`src/rtl/variable_pkg.sv`:
```
// Shared game constants: HP limits, round state encoding and winner codes.
// Also carries the saturating HP subtract used when damage is applied.
package variable_pkg;

    localparam logic [6:0] HP_MAX_DEFAULT = 7'd100;

    typedef enum logic [1:0] {
        IDLE  = 2'd0,
        PLAY  = 2'd1,
        DRAIN = 2'd2,
        OVER  = 2'd3
    } hp_state_t;

    localparam logic [1:0] WIN_NONE = 2'b00;
    localparam logic [1:0] WIN_P1   = 2'b01;
    localparam logic [1:0] WIN_P2   = 2'b10;
    localparam logic [1:0] WIN_DRAW = 2'b11;

    // Damage at or above the remaining HP clamps to zero instead of wrapping.
    function automatic logic [6:0] sat_sub(input logic [6:0] hp, input logic [6:0] dmg);
        if (dmg >= hp) begin
            return 7'd0;
        end else begin
            return hp - dmg;
        end
    endfunction

endpackage

```
`src/rtl/hp_drain.sv`:
```
// Displayed-HP register for one player: steps down toward the true HP by at
// most DRAIN_STEP per frame tick and never undershoots the target.
module hp_drain
    import variable_pkg::*;
#(
    parameter logic [6:0] HP_MAX     = HP_MAX_DEFAULT,
    parameter logic [6:0] DRAIN_STEP = 7'd1
) (
    input  logic       clk,
    input  logic       rst,
    input  logic       load,
    input  logic       tick,
    input  logic       enable,
    input  logic [6:0] tgt,
    output logic [6:0] hp
);

    logic [6:0] gap_s;
    logic [6:0] step_s;

    // Clip the step to the remaining gap so the last frame lands exactly on target.
    always_comb begin
        gap_s = hp - tgt;
        if (gap_s < DRAIN_STEP) begin
            step_s = gap_s;
        end else begin
            step_s = DRAIN_STEP;
        end
    end

    // Displayed value register.
    always_ff @(posedge clk or posedge rst) begin
        if (rst) begin
            hp <= HP_MAX;
        end else if (load) begin
            hp <= HP_MAX;
        end else if (enable && tick && (hp > tgt)) begin
            hp <= hp - step_s;
        end
    end

endmodule

```
`src/rtl/hp_ctrl.sv`:
```
// Round controller: owns both players' true HP, the round FSM and the frame
// tick detector; one hp_drain per player produces the displayed HP.
module hp_ctrl
    import variable_pkg::*;
#(
    parameter logic [6:0] HP_MAX     = HP_MAX_DEFAULT,
    parameter logic [6:0] DRAIN_STEP = 7'd1
) (
    input  logic       clk60MHz,
    input  logic       rst,
    input  logic       new_game,
    input  logic       vblnk,
    input  logic       hit1_valid,
    input  logic [6:0] hit1_dmg,
    input  logic       hit2_valid,
    input  logic [6:0] hit2_dmg,
    output logic [6:0] hp_player1,
    output logic [6:0] hp_player2,
    output logic       game_over,
    output logic [1:0] winner
);

    hp_state_t  state_r;
    hp_state_t  next_state_s;
    logic [6:0] tgt_hp1_r;
    logic [6:0] tgt_hp2_r;
    logic [6:0] tgt_hp1_s;
    logic [6:0] tgt_hp2_s;
    logic       vblnk_d_r;
    logic       tick_s;
    logic       drain_en_s;
    logic       settled_s;
    logic       game_over_s;
    logic [1:0] winner_s;

    assign tick_s     = vblnk & ~vblnk_d_r;
    assign drain_en_s = (state_r == PLAY) || (state_r == DRAIN);
    assign settled_s  = (hp_player1 == tgt_hp1_r) && (hp_player2 == tgt_hp2_r);

    // Target update: only PLAY accepts damage, and new_game discards any hit.
    always_comb begin
        tgt_hp1_s = tgt_hp1_r;
        tgt_hp2_s = tgt_hp2_r;
        if (new_game) begin
            tgt_hp1_s = HP_MAX;
            tgt_hp2_s = HP_MAX;
        end else if (state_r == PLAY) begin
            if (hit1_valid) begin
                tgt_hp1_s = sat_sub(tgt_hp1_r, hit1_dmg);
            end else begin
                tgt_hp1_s = tgt_hp1_r;
            end
            if (hit2_valid) begin
                tgt_hp2_s = sat_sub(tgt_hp2_r, hit2_dmg);
            end else begin
                tgt_hp2_s = tgt_hp2_r;
            end
        end else begin
            tgt_hp1_s = tgt_hp1_r;
            tgt_hp2_s = tgt_hp2_r;
        end
    end

    // Next-state logic.
    always_comb begin
        next_state_s = state_r;
        if (new_game) begin
            next_state_s = PLAY;
        end else begin
            case (state_r)
                IDLE:    next_state_s = IDLE;
                PLAY:    next_state_s = ((tgt_hp1_s == 7'd0) || (tgt_hp2_s == 7'd0)) ? DRAIN : PLAY;
                DRAIN:   next_state_s = settled_s ? OVER : DRAIN;
                OVER:    next_state_s = OVER;
                default: next_state_s = IDLE;
            endcase
        end
    end

    // Output logic: winner is decided from the targets on the DRAIN->OVER edge.
    always_comb begin
        game_over_s = (next_state_s == OVER);
        winner_s    = winner;
        if (new_game) begin
            winner_s = WIN_NONE;
        end else if ((state_r == DRAIN) && (next_state_s == OVER)) begin
            if ((tgt_hp1_r == 7'd0) && (tgt_hp2_r == 7'd0)) begin
                winner_s = WIN_DRAW;
            end else if (tgt_hp1_r == 7'd0) begin
                winner_s = WIN_P2;
            end else if (tgt_hp2_r == 7'd0) begin
                winner_s = WIN_P1;
            end else begin
                winner_s = WIN_NONE;
            end
        end else begin
            winner_s = winner;
        end
    end

    // State, targets, tick history and registered round outputs.
    always_ff @(posedge clk60MHz or posedge rst) begin
        if (rst) begin
            state_r   <= IDLE;
            tgt_hp1_r <= HP_MAX;
            tgt_hp2_r <= HP_MAX;
            vblnk_d_r <= 1'b0;
            game_over <= 1'b0;
            winner    <= WIN_NONE;
        end else begin
            state_r   <= next_state_s;
            tgt_hp1_r <= tgt_hp1_s;
            tgt_hp2_r <= tgt_hp2_s;
            vblnk_d_r <= vblnk;
            game_over <= game_over_s;
            winner    <= winner_s;
        end
    end

    hp_drain #(.HP_MAX(HP_MAX), .DRAIN_STEP(DRAIN_STEP)) u_drain1 (
        .clk    (clk60MHz),
        .rst    (rst),
        .load   (new_game),
        .tick   (tick_s),
        .enable (drain_en_s),
        .tgt    (tgt_hp1_r),
        .hp     (hp_player1)
    );

    hp_drain #(.HP_MAX(HP_MAX), .DRAIN_STEP(DRAIN_STEP)) u_drain2 (
        .clk    (clk60MHz),
        .rst    (rst),
        .load   (new_game),
        .tick   (tick_s),
        .enable (drain_en_s),
        .tgt    (tgt_hp2_r),
        .hp     (hp_player2)
    );

endmodule
```
`config.mk`:
```
export PLATFORM = asap7
export DESIGN_NAME = hp_ctrl
export DESIGN_NICKNAME = d
export VERILOG_FILES = /design/src/rtl/variable_pkg.sv /design/src/rtl/hp_drain.sv /design/src/rtl/hp_ctrl.sv
export SDC_FILE = /design/constraint.sdc
export NUM_CORES = 1
export LEC_CHECK = 0
export BUFFER_PORTS_ARGS = -buffer_cell BUFx4_ASAP7_75t_R
export CAP_MARGIN = 5
export CORE_MARGIN = 1.2
export CORE_UTILIZATION = 65
export CORNER = BC
export DETAILED_ROUTE_END_ITERATION = 16
export GPL_TIMING_DRIVEN = 0
export PLACE_DENSITY_LB_ADDON = 0.1
export SYNTH_ARGS = -nofsm -noshare
export SYNTH_HDL_FRONTEND = slang
export SYNTH_SLANG_ARGS = --single-unit
export TNS_END_PERCENT = 20
```
`constraint.sdc`:
```
# times in ps, capacitances in fF
create_clock -name clk60MHz -period 620 [get_ports clk60MHz]
set_clock_uncertainty 5 [all_clocks]
set_input_delay 62 -clock clk60MHz [delete_from_list [all_inputs] [get_ports clk60MHz]]
set_output_delay 62 -clock clk60MHz [all_outputs]
set_load 10 [all_outputs]
```
==> results of run 1 <==
==> cell type report <==
cell class                 count  area (µm²)
clock buffer                   5       0.365
clock inverter                 3       0.248
sequential                    34        12.9
buffer                        17        1.95
timing repair buffer          32        3.27
inverter                      43        1.91
multi-input combinational    246        29.7
tap                           60        1.75
tie                           34        1.49
fill                         367        14.2
==> placed cells by master (no fill, tap or decap), types with 3 or more instances in the layout <==
cell         Yosys  layout
BUFx4            0      32
OR5x1            3       3
AOI21x1          4       4
NOR2x1          15      15
AO21x1          11      11
OR3x1           14      14
OR2x2            6       6
OA22x2           3       3
BUFx2            4       9
NAND2x1         26      26
AND4x1           5       5
OA211x2         12      12
XNOR2x2         21      21
AND2x2          13      13
TIEHIx1          1      34
MAJx2            8       8
AOI211x1         4       4
AOI22x1          3       3
OA21x2          13      13
BUFx6f           4       4
OR4x1            9       9
XOR2x2          15      15
AND3x2           3       3
INVx1           42      42
OAI21x1          9       9
BUFx3            6       6
AND3x1           6       6
AO211x2          4       4
NAND3x1          5       5
OR2x4            3       3
AND5x1           5       5
AO221x1          4       4
DFFASRHQNx1     34      34
OA222x2          3       3
==> cells in the mapped netlist (all sizes together), types with 12 or more instances <==
| library cell | n |
|---|---|
| AND2 | 13 |
| AO21 | 13 |
| BUF | 17 |
| DFFASRHQN | 34 |
| INV | 43 |
| NAND2 | 27 |
| NOR2 | 15 |
| OA21 | 13 |
| OA211 | 12 |
| OR3 | 15 |
| XNOR2 | 22 |
| XOR2 | 17 |
==> state kept, by name (all words and copies together), names as in the netlist <==
register and cells:
game_over 1, vblnk_d_r 1, state_r 2, tgt_hp2_r 7, u_drain1.hp 7, tgt_hp1_r 7, winner 2, u_drain2.hp 7
==> power groups by stage <==
stage,clock (mW),sequential [mW],combinational (mW)
after floorplan,0,0.0848,0.167
after global placement,0,0.0867,0.188
after detailed placement,0,0.0869,0.190
after CTS,0.0466,0.0849,0.191
after global routing,0.0489,0.0857,0.198
final,0.0464,0.0851,0.191
==> cell families after synthesis <==
kind of cell	count (synthesis)
simple gates	118
xor+xnor	39
fa+ha+maj	10
compound gates	79
flops	34
buf+inv	60
other cells	1
==> per-stage QoR <==
step,utilization (%),area [µm²]
6_report,79.0,53.6
5_1_grt,79.0,53.6
4_1_cts,79.0,53.6
3_5_place_dp,78.1,52.9
3_3_place_gp,78.1,52.9
2_1_floorplan,-,47.9
==> metal layers <==
metal	wire, µm	GRT usage [%]	vias up
M4	100	2.33	26
M6	0	0	0
M7	0	0	-
M3	418	17.5	227
M2	324	21.0	1869
M1	-	-	1292
M5	22	2.10	0
==> worst max-delay path by stage <==
stage                 endpoint  slack (ps)  depth (start not counted)
floorplan           state_r[1]         328                         10
global placement    state_r[1]         305                         11
detailed placement  state_r[1]         303                         11
CTS                 state_r[1]         307                         10
global route        state_r[1]         299                         10
finish              state_r[1]         307                         10
==> results.cfg, run 1 <==
[status]
outcome = completed

[logic_synthesis]
synth_area_um2 = 46.5
synthAdderAreaFrac_pct = 3.14
syn_inst = 341
synth-async-reset-ratio_pct = 100
ys_types = 52
synth_ff_type = DFFASRHQNx1
synth_top_cells_by_area = DFFASRHQNx1 28%, XNOR2x2 7.2%, XOR2x2 5.2%
synth_simple_gate_area_share_pct = 25.0
synth_top_area_share_pct = 27.7
synthXorXnorAreaFrac_pct = 13.6
synth_compound_area_share_pct = 22.2
avgSynthCellArea_um2 = 0.136
ys_warn_count = 1
yosys.area.top_type = DFFASRHQNx1
ys_ff_latch = 34
synth_comb_area_leader = simple AND/OR/NAND/NOR gates
ys_seq_area_share_pct = 27.7

[power]
swShare_pct = 43.7
power_per_cell_area_nw_per_um2 = 6030
pwr-share-clk_pct = 14.4
power_frac_comb_pct = 59.3
p_seq_share_pct = 26.4
p_leak_nw = 33.1
power_mw = 0.323
p_sw_mw = 0.141
ir_worst_vdd_mv = 1.40
p_int_mw = 0.182

[sta]
rsz0062_at_grt = no
maxSlewHeadroom_pct = 25.1
hold_viol = 0
worst_slack_ps = 307
whs_ps = 18.2
setup_viol_count_final = 0
worstMarginPinSlew_ps = 240
slew_violations = 0
period_share_pct = 50.6
fmax_mhz = 3190
tns_ps = 0
fin_crit_ps = 313

[placed_design]
dp_hpwl_um = 685
portBuffers = 32
dpl.cell_count = 466
routabilityCongestion = 0.588
pre_cts_slack_ps = 303

[worst_setup_path]
crit_buf_inv = 1
path_class = register to register
worstPathRequired_ps = 641
cpMostUsedCell = MAJx2
crit_chain = INVx1, FAx1, MAJx2, MAJx2, MAJx2, MAJx2, XNOR2x1, AO221x1, OR5x2, AOI221x1
critPathMaxStageDelay_ps = 63
r2r-start = tgt_hp1_r[1]
crit_family = adder cells
worst_r2r_endpoint = state_r[1]
slowest_stage = DFFASRHQNx1
rrSetupSlack_ps = 307
cp-end-kind = register
startpoint_type = register
arrival_ps = 335
r2r_cells = 10
startpoint = tgt_hp1_r[1]
cp_max_fo = 7

[layout]
drive_above_1_share_pct = 41.8
fin_cells = 474
areaGrowthSynthToFinish_pct = 15.2
nets = 435
n_antenna_cell = 0

[grt]
grt.overflow.total = 0
grt_pass1_wl_um = 1440
grt_max_degree = 35
track_usage_pct = 8.87
grt_pass1_vias = 3156

[drt]
vias = 3414
drt_wl_total_um = 865
drc = 0
dr.first_iter.drc_count = 84
viasPerCell = 7.20
dr.pass1.iters = 4
wl_per_cell_um = 1.82
ant_nets = 0

[floorplan]
die_area_um2 = 118
die_h_um = 10.9
die_w_um = 10.9
initial_core_util_pct = 68.6
rows = 30
io_pins = 37
core_um2 = 67.8

[clock_tree]
hold_buffers = 0
clk_pin_slew_ps = 28
cts.path.max_buffers = 2
clockRootBuffer = BUFx2
cts.sinks = 34
cts_tree = done
h-tree-depth = 2
cts_setup_buffers = 0
cts_made_buffers = 5
cts_resized = 0
insertion_delay_ps = 41

[min_path]
hold_path.class = input port to register
worstHoldStart = vblnk
holdPathEnd = vblnk_d_r
worstHoldPathCells = 1

[run]
maxCapViolations = 0
No activity file was read; power rests on OpenSTA's default activity.
==> run 2: changes to the inputs <==
Settings changed: CORE_UTILIZATION 65 to 54.
Clock period 620 ps to 280 ps, I/O delays scaled along.
==> run 2 against run 1 <==
  * The run now ends with negative setup slack unresolved
  * Clock power grew 130%
  * Total power grew 130%
  * Sequential cell count is the same
  * Critical path type unchanged
  * Design area grew 3.2%
  * Largest power group unchanged
  * Final cell count grew 4.6%
  * Non-clock buffer count grew 16
  * Wire length grew 7.9%
  * Hold slack lost 11 ps
  * Critical path depth grew 1
==> results.cfg, run 2 (synthesis results as in run 1) <==
[status]
outcome = finished, violations left
violations = negative setup slack

[sta]
rsz0062_at_grt = yes
slew_violations = 0
fin_crit_ps = 283
worst_slack_ps = -3.11
whs_ps = 7.01
worstMarginPinSlew_ps = 244
period_share_pct = 101
fmax_mhz = 3530
setup_viol_count_final = 2
maxSlewHeadroom_pct = 23.9
hold_viol = 0

[worst_setup_path]
cp_max_fo = 2
worst_r2r_endpoint = state_r[1]
rrSetupSlack_ps = -3
arrival_ps = 305
path_class = register to register
crit_chain = BUFx6f, NAND2x2, FAx1, MAJx2, MAJx2, MAJx2, MAJx2, XNOR2x1, AO221x1, OR5x2, AOI221x1
r2r-start = tgt_hp1_r[0]
cp-end-kind = register
worstPathRequired_ps = 302
crit_buf_inv = 1
critPathMaxStageDelay_ps = 47
crit_family = adder cells
cpMostUsedCell = MAJx2
startpoint_type = register
slowest_stage = DFFASRHQNx1
r2r_cells = 11

[drt]
ant_nets = 0
dr.first_iter.drc_count = 89
viasPerCell = 6.94
drt_wl_total_um = 933
vias = 3441
drc = 0
wl_per_cell_um = 1.88
dr.pass1.iters = 4

[floorplan]
core_um2 = 82.3
die_w_um = 11.7
die_h_um = 11.7
io_pins = 37
initial_core_util_pct = 56.5
die_area_um2 = 136
rows = 33

[grt]
grt.overflow.total = 0
track_usage_pct = 8.59
grt_pass1_vias = 3347
grt_pass1_wl_um = 1560
grt_max_degree = 35

[min_path]
worstHoldStart = new_game
holdPathEnd = tgt_hp1_r[1]
worstHoldPathCells = 3
hold_path.class = input port to register

[layout]
fin_cells = 496
nFillCells = 447
areaGrowthSynthToFinish_pct = 18.9
nets = 451
drive_above_1_share_pct = 44.4
final_cell_mix = 41 x INVx1, 34 x DFFASRHQNx1, 34 x TIEHIx1
n_antenna_cell = 0
layout_commonest_cell = INVx1

[clock_tree]
clk_pin_slew_ps = 30
cts.sinks = 34
cts_tree = done
insertion_delay_ps = 41
clockRootBuffer = BUFx2
h-tree-depth = 2
cts_made_buffers = 5
cts.path.max_buffers = 2

[placed_design]
dp_hpwl_um = 715
dpl.cell_count = 472
routabilityCongestion = 0.570
portBuffers = 32
pre_cts_slack_ps = -16.1

[power]
ir_worst_vdd_mv = 2.84
p_leak_nw = 35.0
power_per_cell_area_nw_per_um2 = 13300

[run]
maxCapViolations = 0
## run 2: cell types whose count changed in the layout (fill, tap and decap cells not counted), sizes merged
cell | previous run | this run
BUF | 54 | 70
## run 2: repair_timing
| item | CTS | global route |
|---|---|---|
| setup buffers | 5 | 9 |
| pin swaps | 5 | 4 |
| hold buffers | 2 | 0 |
| setup endpoints to repair | 2 | 2 |
| endpoints found under the hold margin | 1 | 0 |
| gates resized for setup | 1 | 0 |
| cloned | 0 | 0 |
## run 2: area by class of cell
| type | count | area, µm² | area share, % |
|---|---|---|---|
| flip-flops and latches | 34 | 12.9 | 23.3 |
| plain buffers | 17 | 2.01 | 3.64 |
| clock buffers | 5 | 0.365 | 0.659 |
| repair buffers | 48 | 4.69 | 8.49 |
| multi-input cells | 246 | 29.7 | 53.8 |
| well taps | 66 | 1.92 | 3.48 |
| clock inverters | 3 | 0.248 | 0.448 |
| tie cells | 34 | 1.49 | 2.69 |
| inverters | 43 | 1.92 | 3.48 |
## run 2: how the worst max path moves through the flow
stage | start | to | slack, ps | cells after the start
2_1_floorplan | tgt_hp1_r[1] | state_r[1] | -3 | 10
3_3_place_gp | tgt_hp1_r[1] | state_r[1] | -16 | 10
3_5_place_dp | tgt_hp1_r[1] | state_r[1] | -16 | 10
4_1_cts | tgt_hp1_r[0] | state_r[1] | -8 | 11
5_1_grt | tgt_hp1_r[0] | state_r[1] | -12 | 11
6_report | tgt_hp1_r[0] | state_r[1] | -3 | 11
## run 2: worst register-to-register path, stage by stage (launching register included)
cell and delay, ps:
DFFASRHQNx1 47, BUFx6f 16, NAND2x2 10, FAx1 19, MAJx2 25, MAJx2 22
MAJx2 21, MAJx2 21, XNOR2x1 15, AO221x1 24, OR5x2 35, AOI221x1 12
## run 2: routing by layer
layer | track usage (%) | part of all wire [%] | routed length (µm)
M7 | 0 | 0 | 0
M6 | 0 | 0 | 0
M5 | 1.94 | 2.7 | 25
M4 | 2.53 | 11 | 99
M3 | 17.5 | 49 | 458
M2 | 19.6 | 37 | 348
## run 2: through the flow
stage | power [mW] | utilization (%) | setup TNS, ps | cell area [µm²]
floorplan | 0.558 | - | -3.41 | 48.0
CTS | 0.725 | 66.2 | -14.6 | 54.4
finish | 0.736 | 67.2 | -5.21 | 55.3
global route | 0.759 | 67.2 | -21.7 | 55.3
global placement | 0.612 | 64.6 | -29.4 | 53.2
detailed placement | 0.615 | 64.6 | -30.2 | 53.2
## run 2: where the power goes
part | internal (mW) | switching (mW)
Clock | 0.0310 | 0.0745
Sequential | 0.159 | 0.0250
Combinational | 0.226 | 0.220
Total | 0.416 | 0.319
==> run 3: changes to the inputs <==
Settings changed: SKIP_CTS_REPAIR_TIMING set to 1.
==> run 3 against run 2 <==
  * Sequential power increased by 2%
  * Register-to-register slack got worse by 11 ps
  * The flow still finishes with violations (negative setup slack)
  * Setup slack got worse by 11 ps
  * Maximum frequency decreased by 3.7%
  * Design area decreased by 1.8%
  * Global-route usage decreased by 0.12 points
  * Critical path type unchanged
  * Hold slack got worse by 0.17 ps
  * Die area unchanged
==> results.cfg, run 3 (synthesis results as in run 1) <==
[floorplan]
rows = 33
die_w_um = 11.7
die_h_um = 11.7
core_um2 = 82.3
initial_core_util_pct = 56.5
die_area_um2 = 136
io_pins = 37

[sta]
whs_ps = 6.84
fmax_mhz = 3400
worst_slack_ps = -14.1
period_share_pct = 105
setup_viol_count_final = 2
rsz0062_at_grt = yes
slew_violations = 0
fin_crit_ps = 294
maxSlewHeadroom_pct = 24.6
worstMarginPinSlew_ps = 241
hold_viol = 0

[drt]
wl_per_cell_um = 1.90
drc = 0
dr.first_iter.drc_count = 96
vias = 3407
viasPerCell = 7.02
ant_nets = 0
dr.pass1.iters = 4
drt_wl_total_um = 923

[power]
ir_worst_vdd_mv = 2.84
p_leak_nw = 33.7
power_mw = 0.723
power_per_cell_area_nw_per_um2 = 13300

[worst_setup_path]
r2r_cells = 10
cp-end-kind = register
startpoint_type = register
arrival_ps = 316
startpoint = tgt_hp1_r[1]
worstPathRequired_ps = 302
worst_r2r_endpoint = state_r[1]
cp_max_fo = 6
path_class = register to register
r2r-start = tgt_hp1_r[1]
rrSetupSlack_ps = -14

[layout]
areaGrowthSynthToFinish_pct = 16.8
final_cell_mix = 41 x INVx1, 34 x DFFASRHQNx1, 34 x TIEHIx1
final_util_pct = 66.0
n_antenna_cell = 0
layout_commonest_cell = INVx1
nets = 440
drive_above_1_share_pct = 43.0
fin_cells = 485

[clock_tree]
cts.sinks = 34
h-tree-depth = 2
insertion_delay_ps = 41
cts.path.max_buffers = 2
cts_tree = done
clockRootBuffer = BUFx2
cts_made_buffers = 5
clk_pin_slew_ps = 30

[status]
violations = negative setup slack
outcome = finished, violations left

[grt]
grt_max_degree = 35
grt_pass1_vias = 3330
track_usage_pct = 8.47
grt.overflow.total = 0
grt_pass1_wl_um = 1540

[placed_design]
dp_hpwl_um = 715
pre_cts_slack_ps = -16.1
dpl.cell_count = 472
portBuffers = 32
routabilityCongestion = 0.570

[min_path]
worstHoldPathCells = 3
worstHoldStart = new_game
hold_path.class = input port to register
holdPathEnd = tgt_hp1_r[1]

[run]
maxCapViolations = 0
-- run 3: cell types whose count changed in the layout (fill, tap and decap cells not counted) --
cell and delta:
BUFx3 -10, BUFx6f -1
-- run 3: layout make-up --
type | count | area [µm²]
clock inverters | 3 | 0.248
tie cells | 34 | 1.49
plain buffers | 17 | 2.01
fillers | 449 | 28.0
repair buffers | 37 | 3.67
clock buffers | 5 | 0.365
well taps | 66 | 1.92
flip-flops and latches | 34 | 12.9
inverters | 43 | 1.92
multi-input cells | 246 | 29.7
-- run 3: worst max path at each step --
stage	slack [ps]	depth (start not counted)	endpoint
floorplan	-3	10	state_r[1]
global placement	-16	10	state_r[1]
detailed placement	-16	10	state_r[1]
CTS	-22	10	state_r[1]
global route	-22	10	state_r[1]
finish	-14	10	state_r[1]
-- run 3: power breakdown --
part | leakage (nW) | switching, mW | internal [mW]
clock | 0.397 | 0.0749 | 0.0311
combinational | 29.5 | 0.213 | 0.216
sequential | 3.82 | 0.0287 | 0.159
-- run 3: worst max-delay path: stages, from the launching register on --
cell         delay, ps
DFFASRHQNx1         61
INVx2               15
FAx1                20
MAJx2               25
MAJx2               22
MAJx2               21
MAJx2               21
XNOR2x1             14
AO221x1             24
OR5x2               39
AOI221x1            11
-- run 3: per-stage QoR --
stage	TNS [ps]	instance area, µm²
2_1_floorplan	-3.41	48.0
3_5_place_dp	-30.2	53.2
3_3_place_gp	-29.4	53.2
4_1_cts	-41.8	53.8
6_report	-25.3	54.3
5_1_grt	-40.3	54.3
-- run 3: layer usage --
metal  vias to the layer above  part of all wire (%)  wire [µm]  track usage, %
M7                           -                     0          0               0
M6                           0                     0          0               0
M5                           0                   2.7         25            1.94
M4                          23                    11        100            2.56
M3                         216                    49        452            17.2
M2                        1867                    37        344            19.4
M1                        1301                     -          -               -
